===== config.mk =====
export PLATFORM = ihp-sg13g2
export DESIGN_NAME = sdram_arbiter
export DESIGN_NICKNAME = d
export VERILOG_FILES = /design/src/rtl/sdram_arbiter.sv
export SDC_FILE = /design/constraint.sdc
export NUM_CORES = 1
export LEC_CHECK = 0
export BUFFER_PORTS_ARGS = -buffer_cell sg13g2_buf_4
export CAP_MARGIN = 20
export CELL_PAD_IN_SITES_DETAIL_PLACEMENT = 1
export CELL_PAD_IN_SITES_GLOBAL_PLACEMENT = 2
export CORE_MARGIN = 20
export CORE_UTILIZATION = 18
export CTS_BUF_LIST = sg13g2_buf_16
export CTS_CLUSTER_DIAMETER = 200
export DETAILED_ROUTE_END_ITERATION = 8
export MAX_ROUTING_LAYER = Metal4
export PLACE_DENSITY_LB_ADDON = 0.1
export SLEW_MARGIN = 20
export SYNTH_ARGS = -nofsm -noshare
export SYNTH_HDL_FRONTEND = slang
export SYNTH_SLANG_ARGS = --single-unit

===== constraint.sdc =====
create_clock -name clk -period 1.27 [get_ports clk]
set_clock_uncertainty 0.05 [all_clocks]
set_input_delay 0.254 -clock clk [delete_from_list [all_inputs] [get_ports clk]]
set_output_delay 0.254 -clock clk [all_outputs]
set_load 0.005 [all_outputs]

===== src/rtl/sdram_arbiter.sv =====
// sdram_arbiter
// -------------
// Command arbiter and SDRAM bus multiplexer for the SDRAM controller.
// The initialisation sequencer owns the bus until init_end rises. After that,
// the bus is granted to one of three channels: auto-refresh, write burst or
// read burst. Refresh always has the highest priority. The running channel is
// never preempted. Every grant passes through ARBIT for at least one cycle.
//
// Configuration macro: ARB_RR_EN
//   defined   - write and read alternate when both request in the same ARBIT
//               cycle (1-bit last-served register).
//   undefined - fixed priority, write before read.
//
// Ports
//   clk, rst                         clock, asynchronous active-high reset
//   init_end                         init sequence finished (level)
//   init_cmd, init_addr              init sequencer command/address
//   ref_req, wr_req, rd_req          channel requests, held until granted
//   ref_end, wr_end, rd_end          one-cycle "channel finished" pulses
//   ref/wr/rd_cmd, ref/wr/rd_addr    channel commands and addresses
//   wr_bank, rd_bank                 channel bank addresses
//   ref_en, wr_en, rd_en             one-cycle registered grant pulses
//   sdram_cmd, sdram_addr, sdram_bank muxed SDRAM pin values
//   arb_state                        one-hot current state (debug)
module sdram_arbiter #(
    parameter int ADDR_W = 12,
    parameter int BANK_W = 2
) (
    input  logic              clk,
    input  logic              rst,
    input  logic              init_end,
    input  logic [3:0]        init_cmd,
    input  logic [ADDR_W-1:0] init_addr,
    input  logic              ref_req,
    input  logic              wr_req,
    input  logic              rd_req,
    input  logic              ref_end,
    input  logic              wr_end,
    input  logic              rd_end,
    input  logic [3:0]        ref_cmd,
    input  logic [3:0]        wr_cmd,
    input  logic [3:0]        rd_cmd,
    input  logic [ADDR_W-1:0] ref_addr,
    input  logic [ADDR_W-1:0] wr_addr,
    input  logic [ADDR_W-1:0] rd_addr,
    input  logic [BANK_W-1:0] wr_bank,
    input  logic [BANK_W-1:0] rd_bank,
    output logic              ref_en,
    output logic              wr_en,
    output logic              rd_en,
    output logic [3:0]        sdram_cmd,
    output logic [ADDR_W-1:0] sdram_addr,
    output logic [BANK_W-1:0] sdram_bank,
    output logic [4:0]        arb_state
);

    typedef enum logic [4:0] {
        IDLE  = 5'b00001,
        ARBIT = 5'b00010,
        AREF  = 5'b00100,
        WRITE = 5'b01000,
        READ  = 5'b10000
    } state_t;

    localparam logic [3:0] CMD_NOP = 4'b0111;

    state_t state_q, state_d;
    logic   enter;
    logic   wrWins;

`ifdef ARB_RR_EN
    // rdTurn_q is high when the last data transfer was a write, so read goes
    // next if both channels request together.
    logic rdTurn_q;
    assign wrWins = wr_req && !(rd_req && rdTurn_q);
`else
    assign wrWins = wr_req;
`endif

    // Next-state selection. Refresh wins outright in ARBIT. The data channels
    // then compete through wrWins. A busy channel holds the bus until its
    // own end pulse, so stray ends from other channels are ignored.
    always_comb begin
        state_d = state_q;
        case (state_q)
            IDLE:    if (init_end) state_d = ARBIT;
            ARBIT: begin
                if (ref_req)      state_d = AREF;
                else if (wrWins)  state_d = WRITE;
                else if (rd_req)  state_d = READ;
            end
            AREF:    if (ref_end) state_d = ARBIT;
            WRITE:   if (wr_end)  state_d = ARBIT;
            READ:    if (rd_end)  state_d = ARBIT;
            default: state_d = IDLE;
        endcase
    end

    // High on the edge that moves into a new state. The grant pulses are
    // taken from this flag, so each pulse covers only the first cycle
    // spent in the channel state.
    assign enter = (state_d != state_q);

    // State register and registered grant pulses. The reset is asynchronous,
    // so a reset during a burst drops the grants and returns the bus to
    // init at once.
    always_ff @(posedge clk or posedge rst) begin
        if (rst) begin
            state_q  <= IDLE;
            ref_en   <= 1'b0;
            wr_en    <= 1'b0;
            rd_en    <= 1'b0;
`ifdef ARB_RR_EN
            rdTurn_q <= 1'b0;
`endif
        end else begin
            state_q <= state_d;
            ref_en  <= enter && (state_d == AREF);
            wr_en   <= enter && (state_d == WRITE);
            rd_en   <= enter && (state_d == READ);
`ifdef ARB_RR_EN
            if (enter && (state_d == WRITE))     rdTurn_q <= 1'b1;
            else if (enter && (state_d == READ)) rdTurn_q <= 1'b0;
`endif
        end
    end

    // Pin multiplexer, decoded directly from the current state. ARBIT and any
    // corrupted encoding drive NOP, so the pins are always quiet between
    // owners.
    always_comb begin
        sdram_cmd  = CMD_NOP;
        sdram_addr = '0;
        sdram_bank = '0;
        case (state_q)
            IDLE: begin
                sdram_cmd  = init_cmd;
                sdram_addr = init_addr;
            end
            AREF: begin
                sdram_cmd  = ref_cmd;
                sdram_addr = ref_addr;
            end
            WRITE: begin
                sdram_cmd  = wr_cmd;
                sdram_addr = wr_addr;
                sdram_bank = wr_bank;
            end
            READ: begin
                sdram_cmd  = rd_cmd;
                sdram_addr = rd_addr;
                sdram_bank = rd_bank;
            end
            default: ;
        endcase
    end

    assign arb_state = state_q;

endmodule


==> results of run 1 <==
[how the worst max path moves through the flow]
stage	startpoint	endpoint	slack (ns)	cells past startpoint
2_1_floorplan	arb_state[4]$_DFF_PP0_	sdram_addr[10]	0.07	6
3_3_place_gp	arb_state[2]$_DFF_PP0_	sdram_addr[5]	-0.01	7
3_5_place_dp	arb_state[2]$_DFF_PP0_	sdram_addr[5]	-0.04	7
4_1_cts	arb_state[2]$_DFF_PP0_	sdram_addr[5]	-0.08	7
5_1_grt	arb_state[2]$_DFF_PP0_	sdram_addr[5]	-0.12	8
6_report	arb_state[2]$_DFF_PP0_	sdram_addr[4]	-0.04	8
[repair_timing]
item / 4_1_cts / 5_1_grt
gates resized for setup: 16 / 13
pin swaps: 16 / 20
setup buffers: 12 / 2
setup endpoints to repair: 18 / 19
[layer usage]
| metal | vias to the layer above | GRT usage, % | share of wire, % |
|---|---|---|---|
| Metal1 | 703 | - | - |
| Metal2 | 610 | 15.66 | 58 |
| Metal3 | 6 | 9.095 | 42 |
| Metal4 | 0 | 0 | 0.33 |
| Metal5 | - | - | 0 |
[layout by cell type, fill, tap and decap left out, types with 2 or more instances in the layout]
cell type | netlist | routed
and2_2 | 0 | 3
nand2_1 | 15 | 15
inv_1 | 6 | 6
nor2_2 | 0 | 2
or2_1 | 3 | 3
dfrbpq_1 | 8 | 4
a22oi_1 | 36 | 36
nand2b_1 | 5 | 5
nor2b_1 | 5 | 4
buf_8 | 4 | 8
nor3_2 | 2 | 2
buf_2 | 0 | 6
buf_16 | 0 | 4
buf_1 | 1 | 15
nor2_1 | 7 | 5
dfrbpq_2 | 0 | 4
buf_4 | 3 | 103
nand3_1 | 7 | 7
o21ai_1 | 3 | 3
[registers in the layout (all words and copies together) (netlist names)]
register and count:
ref_en 1, arb_state 5, rd_en 1, wr_en 1
[stage by stage]
stage          area, um^2  worst slack [ns]  power (uW)   TNS, ns
2_1_floorplan        1517           0.07405       838.8         0
3_3_place_gp         3021          -0.01154        1415  -0.02035
3_5_place_dp         3021          -0.03898        1424   -0.2015
4_1_cts              3320          -0.07904        1910    -1.033
5_1_grt              3429           -0.1227        2040    -1.676
6_report             3429          -0.04040        1923   -0.2848
[critical path, stage by stage (launching register included)]
cell and delay, ns:
dfrbpq_2 0.18, nand2b_2 0.12, buf_2 0.09, nor3_2 0.10, buf_2 0.12, buf_8 0.08, a22oi_1 0.06, nand2_1 0.05
buf_4 0.09
[area by class of cell]
| type | count | area [um^2] | share of cell area (%) |
|---|---|---|---|
| Sequential cell | 8 | 399.2 | 11.64 |
| Timing Repair Buffer | 133 | 1892 | 55.19 |
| Multi-Input combinational cell | 95 | 958.0 | 27.94 |
| Clock buffer | 3 | 136.1 | 3.968 |
| Inverter | 7 | 43.55 | 1.270 |
[report_power, final]
group	total (uW)	internal [uW]	switching, uW
combinational	1060	626	434
sequential	434	405	29.7
clock	429	343	85.7
[kinds of logic after synthesis]
| kind of cell | count (synthesis) |
|---|---|
| flip-flops | 8 |
| buffers and inverters | 15 |
| AND/OR/NAND/NOR | 53 |
| XOR/XNOR | 1 |
| AO/OA/AOI/OAI | 41 |
==> results.py, run 1 <==
metrics = {
    "grt": {
        "grtUsageTotal_pct": 8.335,
        "grt_pass1_wl_um": 11330,
        "grt_pass1_vias": 1511,
        "gr-total-overflow": 0,
        "antenna_found_initial": 0,
        "grt_max_degree": 9,
    },
    "clocking": {
        "worstSkewPairLatency_ns": 0.12,
        "cts_buffer_depth": 2,
        "cts-root-buf": "buf_16",
        "clkSinkCount": 8,
        "cts_tree": "built",
        "h-tree-depth": 1,
        "clkTransAtPathRegs_ns": 0.02,
        "cts_hold_buf": 0,
        "cts_buffers": 3,
    },
    "yosys": {
        "synth_most_common_cell": "a22oi_1",
        "synth_xor_xnor_area_share_pct": 0.9578,
        "yosys.area.top_type": "dfrbpq_1",
        "synth.mux.area_fraction_pct": 0,
        "synthCells": 118,
        "synth_cell_types": 24,
        "synth_comb_area_leader": "simple AND/OR/NAND/NOR gates",
        "synth_seq_cells": 8,
        "yosysWarnings": 1,
        "yosys-top-cells-count": "36 x a22oi_1, 15 x nand2_1, 8 x dfrbpq_1",
        "synth_ff_type": "dfrbpq_1",
        "synth_top_cell_area_share_pct": 25.86,
        "synth_area_um2": 1517,
        "syn_nets": 195,
        "synth_area_per_cell_um2": 12.85,
        "seq_area_frac_synth_pct": 25.86,
        "synth_compound_area_share_pct": 28.76,
        "synth.area.top_cells": "dfrbpq_1 26%, a22oi_1 26%, nand2_1 7.2%",
        "yosys.area_share.simple_pct": 31.97,
    },
    "drt": {
        "drtPass1Iterations": 4,
        "drt_wl_total_um": 7840,
        "drc": 0,
        "routed-wl-metal3_um": 3258,
        "drt_iter0_drc": 61,
        "route.metal4.wl_um": 26,
        "ant_nets": 0,
        "post_drt_via_cell_ratio": 5.362,
        "vias": 1319,
        "wl_metal2_um": 4555,
        "wl_per_cell_um": 31.87,
    },
    "floorplan": {
        "tap_cells": 0,
        "die_w_um": 131.8,
        "dieArea_um2": 17370,
        "core_area_um2": 7929,
        "boundaryPins": 103,
        "die_h_um": 131.8,
        "start_util_pct": 19.13,
        "num_rows": 23,
    },
    "worst_setup_path": {
        "crit_arrival_ns": 1.01,
        "cp_data_required_time_ns": 0.97,
        "critPathKind": "reg2out",
        "setup.worst_path.end_class": "primary output",
        "r2r_slack_ns": 0.08,
        "start_kind": "register",
        "critPathMaxFanout": 8,
        "ff2ff_path_depth": 9,
        "timing.rr.end": "arb_state[3]$_DFF_PP0_",
        "r2r_start": "arb_state[2]$_DFF_PP0_",
    },
    "cells_and_area": {
        "fin_util_pct": 43.25,
        "nets": 325,
        "fillerInstances": 599,
        "instances_no_fill": 246,
        "area.growth.synth_to_final_pct": 126.1,
        "drive_above_1_share_pct": 55.69,
        "antennaDiodeCount": 0,
    },
    "pwr": {
        "powerDensity_nw_per_um2": 560.8,
        "p_leak_uw": 0.2928,
        "peakVddDrop_mv": 5.999,
    },
    "outcome": {
        "status": "finished, violations left",
        "violations": "setup timing",
    },
    "placement": {
        "post-dp-hpwl_um": 6922,
        "routabilityCongestion": 0.7548,
        "portBuffers": 102,
        "placed_cells": 229,
    },
    "sta": {
        "clock.fmax_mhz": 763.1,
        "fin_hold_ws_ns": 0.2454,
        "rsz0062_at_grt": "true",
        "worst_slack_ns": -0.04040,
        "hold_viol": 0,
        "drv_slew": 0,
        "tightest_slew_ns": 0.2244,
        "fin_crit_sh_pct": 103.2,
        "layout_min_cycle_time_ns": 1.310,
        "setup_viol": 14,
        "drv_fanout": 0,
        "max_slew_margin_pct": 91.05,
    },
    "hold_path": {
        "hold_path_startpoint": "wr_req",
        "hold_path_depth": 2,
        "hold_end": "rd_en$_DFF_PP0_",
        "hold_path_class": "in2reg",
    },
    "flow_run": {
        "maxCapViolCount": 0,
    },
}
(Power assumes the default switching activity.)
==> run 2: changes to the inputs <==
- CORE_UTILIZATION: 18 -> 16
- RECOVER_POWER: default -> 100
- clock period: 1.27 -> 1.15 ns (I/O delays scaled with it)
==> results.py, run 2 (synthesis results as in run 1) <==
metrics = {
    "outcome": {
        "status": "finished, violations left",
        "violations": "setup timing",
    },
    "sta": {
        "max_slew_margin_pct": 91.54,
        "tightest_slew_ns": 0.2121,
        "clock.fmax_mhz": 784.0,
        "layout_min_cycle_time_ns": 1.276,
        "fin_crit_sh_pct": 110.9,
        "drv_slew": 0,
        "rsz0062_at_grt": "true",
        "setup_tns_ns": -1.778,
        "worst_slack_ns": -0.1256,
        "setup_viol": 18,
        "drv_fanout": 0,
        "hold_viol": 0,
    },
    "clocking": {
        "cts_tree": "built",
        "clkTransAtPathRegs_ns": 0.02,
        "h-tree-depth": 1,
        "cts-root-buf": "buf_16",
        "clkSinkCount": 8,
        "cts_hold_buf": 0,
        "cts_buffer_depth": 2,
        "cts_buffers": 3,
        "worstSkewPairLatency_ns": 0.12,
    },
    "grt": {
        "grt-busiest-layer": "Metal2",
        "antenna_found_initial": 0,
        "metal3_usage_pct": 8.427,
        "grt_pass1_wl_um": 11660,
        "grtUsagemetal2_pct": 15.10,
        "grt_pass1_vias": 1522,
        "gr-total-overflow": 0,
        "use_metal4_pct": 0,
        "grt_max_degree": 9,
        "grtUsageTotal_pct": 7.901,
    },
    "floorplan": {
        "start_util_pct": 16.55,
        "core_area_um2": 9163,
        "dieArea_um2": 18870,
        "num_rows": 25,
        "boundaryPins": 103,
        "die_w_um": 137.4,
        "tap_cells": 0,
        "die_h_um": 137.4,
    },
    "worst_setup_path": {
        "start_kind": "register",
        "cpPeakStageDelay_ns": 0.20,
        "setup.worst_path.end_class": "primary output",
        "startpoint": "arb_state[3]$_DFF_PP0_",
        "r2r_start": "arb_state[4]$_DFF_PP0_",
        "crit_arrival_ns": 1.00,
        "critPathMaxFanout": 7,
        "cp_data_required_time_ns": 0.87,
        "crit_slowest_cell": "dfrbpq_2",
        "worstPathCellList": "buf_1 -> nor4_2 -> buf_2 -> buf_8 -> a22oi_1 -> nand2_1 -> buf_4",
        "critPathKind": "reg2out",
    },
    "placement": {
        "routabilityCongestion": 0.7433,
        "post-dp-hpwl_um": 7009,
        "placed_cell_area_um2": 3090,
        "dp_worst_setup_slack_ns": -0.1590,
        "portBuffers": 102,
        "placed_cells": 238,
    },
    "drt": {
        "post_drt_via_cell_ratio": 5.346,
        "drt_iter0_drc": 53,
        "ant_nets": 0,
        "drtPass1Iterations": 4,
        "vias": 1390,
        "drc": 0,
        "wl_per_cell_um": 30.50,
        "drt_wl_total_um": 7929,
    },
    "hold_path": {
        "hold_path_class": "in2reg",
        "hold_path_startpoint": "wr_req",
    },
    "cells_and_area": {
        "instances_no_fill": 260,
        "area.growth.synth_to_final_pct": 130.7,
        "layout_common_cells": "100 x buf_4, 36 x a22oi_1, 26 x buf_1",
        "mostFrequentLayoutCell": "buf_4",
        "largest_reg_flops": 5,
        "antennaDiodeCount": 0,
        "finalInstanceArea_um2": 3500,
        "drive_above_1_share_pct": 52.69,
        "nets": 339,
    },
    "pwr": {
        "powerDensity_nw_per_um2": 625.5,
        "design_power_total_uw": 2189,
        "p_leak_uw": 0.3652,
        "peakVddDrop_mv": 3.331,
    },
    "flow_run": {
        "maxCapViolCount": 0,
    },
}
## run 2: cell types whose count changed in the layout (fill, tap and decap cells not counted), sizes merged
cell,before,now
dlygate4sd2,0,4
buf,136,146
## run 2: metal layers
metal,vias up,wire length [um]
Metal5,-,0
Metal4,0,85
Metal1,732,-
Metal2,636,4653
Metal3,22,3190
## run 2: what timing repair did
item	CTS	global route
gates resized for setup	15	12
pin swaps	15	20
setup buffers	14	5
cloned	0	0
setup endpoints to repair	18	25
## run 2: final cells by class
class,count,area [um^2]
multi-input cells,95,965.3
repair buffers,147,1954
inverters,7,43.55
fillers,680,5663
flip-flops and latches,8,401.0
clock buffers,3,136.1
## run 2: worst max-delay path, delay by kind of cell, from the launching register on
kind | cells | cell delay (ns)
buffers and inverters | 4 | 0.38
and+or+nand+nor | 2 | 0.22
DFF | 1 | 0.20
AOI/OAI and AO/OA | 1 | 0.07
## run 2: stage by stage
stage | utilization, % | hold WS [ns]
6_report | 38.20 | 0.2109
5_1_grt | 38.20 | 0.2163
4_1_cts | 37.03 | 0.2091
3_5_place_dp | 33.72 | 0.3462
3_3_place_gp | 33.72 | 0.3423
2_1_floorplan | - | 0.2462
## run 2: path summary, 6_finish.rpt
kind,end,slack (ns),cells after the start
max in group asynchronous,wr_en$_DFF_PP0_,0.45,2
worst max-delay path,sdram_addr[4],-0.13,7
min in group asynchronous,arb_state[2]$_DFF_PP0_,0.58,2
worst min register to register,wr_en$_DFF_PP0_,0.40,3
worst min-delay path,rd_en$_DFF_PP0_,0.21,2
worst max register to register,arb_state[3]$_DFF_PP0_,0.10,7
## run 2: power by group
| group | internal (uW) | switching [uW] |
|---|---|---|
| clock | 378 | 92.2 |
| sequential | 449 | 26.7 |
| combinational | 735 | 507 |
==> run 3: changes to the inputs <==
- CORE_UTILIZATION: 16 -> 19
- SKIP_LAST_GASP: default -> 1
- SLEW_MARGIN: 20 -> default
- clock period: 1.15 -> 1.6 ns (I/O delays scaled with it)
==> results.py, run 3 (synthesis results as in run 1) <==
metrics = {
    "pwr": {
        "swShare_pct": 29.12,
        "p_switching_uw": 414.7,
        "comb_power_share_pct": 51.3,
        "seqPwrFrac_pct": 24.5,
        "clockPowerShare_pct": 24.2,
        "p_int_uw": 1009,
        "powerDensity_nw_per_um2": 453.2,
        "peakVddDrop_mv": 4.229,
        "p_leak_uw": 0.2731,
    },
    "grt": {
        "antenna_found_initial": 0,
        "grt_max_degree": 9,
        "gr-total-overflow": 0,
        "grt_pass1_wl_um": 10880,
        "grt_pass1_vias": 1409,
        "grtUsageTotal_pct": 8.438,
    },
    "worst_setup_path": {
        "cp_data_required_time_ns": 1.23,
        "worstPathCellList": "nand2b_2 -> nor4_2 -> buf_8 -> buf_1 -> a22oi_1 -> nand2_1 -> buf_4",
        "critPathMaxFanout": 8,
        "setup.worst_path.end_class": "primary output",
        "crit_slowest_cell": "dfrbpq_1",
        "critical_path_buf_inv_count": 3,
        "crit_arrival_ns": 1.12,
        "crit_family": "simple AND/OR/NAND/NOR gates",
        "start_kind": "register",
        "cpPeakStageDelay_ns": 0.20,
        "critPathKind": "reg2out",
        "r2r_start": "arb_state[3]$_DFF_PP0_",
        "startpoint": "arb_state[2]$_DFF_PP0_",
    },
    "cells_and_area": {
        "mostFrequentLayoutCell": "buf_4",
        "largest_reg_flops": 5,
        "layout_common_cells": "93 x buf_4, 36 x a22oi_1, 15 x nand2_1, 15 x buf_1",
        "antennaDiodeCount": 0,
        "fillerInstances": 546,
        "drive_above_1_share_pct": 45.69,
        "instances_no_fill": 232,
        "area.growth.synth_to_final_pct": 107.2,
        "nets": 311,
    },
    "drt": {
        "drtPass1Iterations": 4,
        "post_drt_via_cell_ratio": 5.534,
        "ant_nets": 0,
        "drt_iter0_drc": 61,
        "vias": 1284,
        "drt_wl_total_um": 7657,
        "wl_per_cell_um": 33.00,
        "drc": 0,
    },
    "sta": {
        "tightest_slew_ns": 0.2291,
        "fin_crit_sh_pct": 93.05,
        "worst_slack_ns": 0.1112,
        "drv_slew": 0,
        "hold_viol": 0,
        "rsz0062_at_grt": "false",
        "max_slew_margin_pct": 90.86,
        "drv_fanout": 0,
        "layout_min_cycle_time_ns": 1.489,
        "clock.fmax_mhz": 671.7,
        "setup_viol": 0,
        "setup_tns_ns": 0,
    },
    "clocking": {
        "cts_tree": "built",
        "cts-root-buf": "buf_16",
        "clkSinkCount": 8,
        "worstSkewPairLatency_ns": 0.12,
        "h-tree-depth": 1,
        "cts_buffer_depth": 2,
        "clkTransAtPathRegs_ns": 0.02,
        "cts_buffers": 3,
        "cts_hold_buf": 0,
    },
    "placement": {
        "routabilityCongestion": 0.6737,
        "dp_worst_setup_slack_ns": 0.1314,
        "placed_cells": 226,
        "portBuffers": 102,
        "post-dp-hpwl_um": 6880,
    },
    "floorplan": {
        "die_w_um": 129.4,
        "start_util_pct": 20.54,
        "die_h_um": 129.4,
        "core_area_um2": 7385,
        "num_rows": 22,
        "tap_cells": 0,
        "dieArea_um2": 16730,
        "boundaryPins": 103,
    },
    "flow_run": {
        "maxCapViolCount": 0,
    },
    "hold_path": {
        "hold_path_startpoint": "ref_req",
        "hold_path_class": "in2reg",
    },
    "outcome": {
        "status": "finished, final reports clean",
    },
}
-- run 3: path summary, 6_finish.rpt --
path                            cells after the start                      to  slack (ns)
worst max-delay path                                7          sdram_addr[11]        0.11
worst min-delay path                                2         wr_en$_DFF_PP0_        0.32
worst max register to register                      5  arb_state[4]$_DFF_PP0_        0.33
worst min register to register                      3  arb_state[0]$_DFF_PP1_        0.42
max in group asynchronous                           2  arb_state[0]$_DFF_PP1_        0.80
min in group asynchronous                           2  arb_state[1]$_DFF_PP0_        0.68
-- run 3: cell type report --
cell class	instances	area (um^2)	area share (%)
clock buffer	3	136.1	4.330
multi-input combinational	95	939.9	29.91
timing repair buffer	119	1631	51.91
sequential	8	391.9	12.47
inverter	7	43.55	1.386
-- run 3: through the flow --
step / power, uW / cell area (um^2) / hold WS [ns] / util, %
2_1_floorplan: 665.8 / 1517 / 0.3362 / -
5_1_grt: 1517 / 3143 / 0.3256 / 42.56
3_3_place_gp: 1083 / 2972 / 0.4354 / 40.25
4_1_cts: 1447 / 3110 / 0.3181 / 42.11
3_5_place_dp: 1093 / 2972 / 0.4369 / 40.25
6_report: 1424 / 3143 / 0.3241 / 42.56
-- run 3: layer usage --
layer   wire (um)  GRT usage (%)  part of all wire [%]  vias up
Metal3       3302          9.045                    43       12
Metal1          -              -                     -      675
Metal5          0              -                     0        -
Metal4         65              0                  0.85        0
Metal2       4290          16.09                    56      597
-- run 3: power by group through the flow --
stage	clock, uW	sequential [uW]	combinational, uW
finish	344	349	731
detailed placement	0	351	742
CTS	347	349	751
global route	355	353	809
global placement	0	350	733
floorplan	0	333	333
-- run 3: repair_timing --
action	CTS	global route
pin swaps	0	1
gates resized for setup	1	4
endpoints found under the setup margin	2	14
setup buffers	0	3
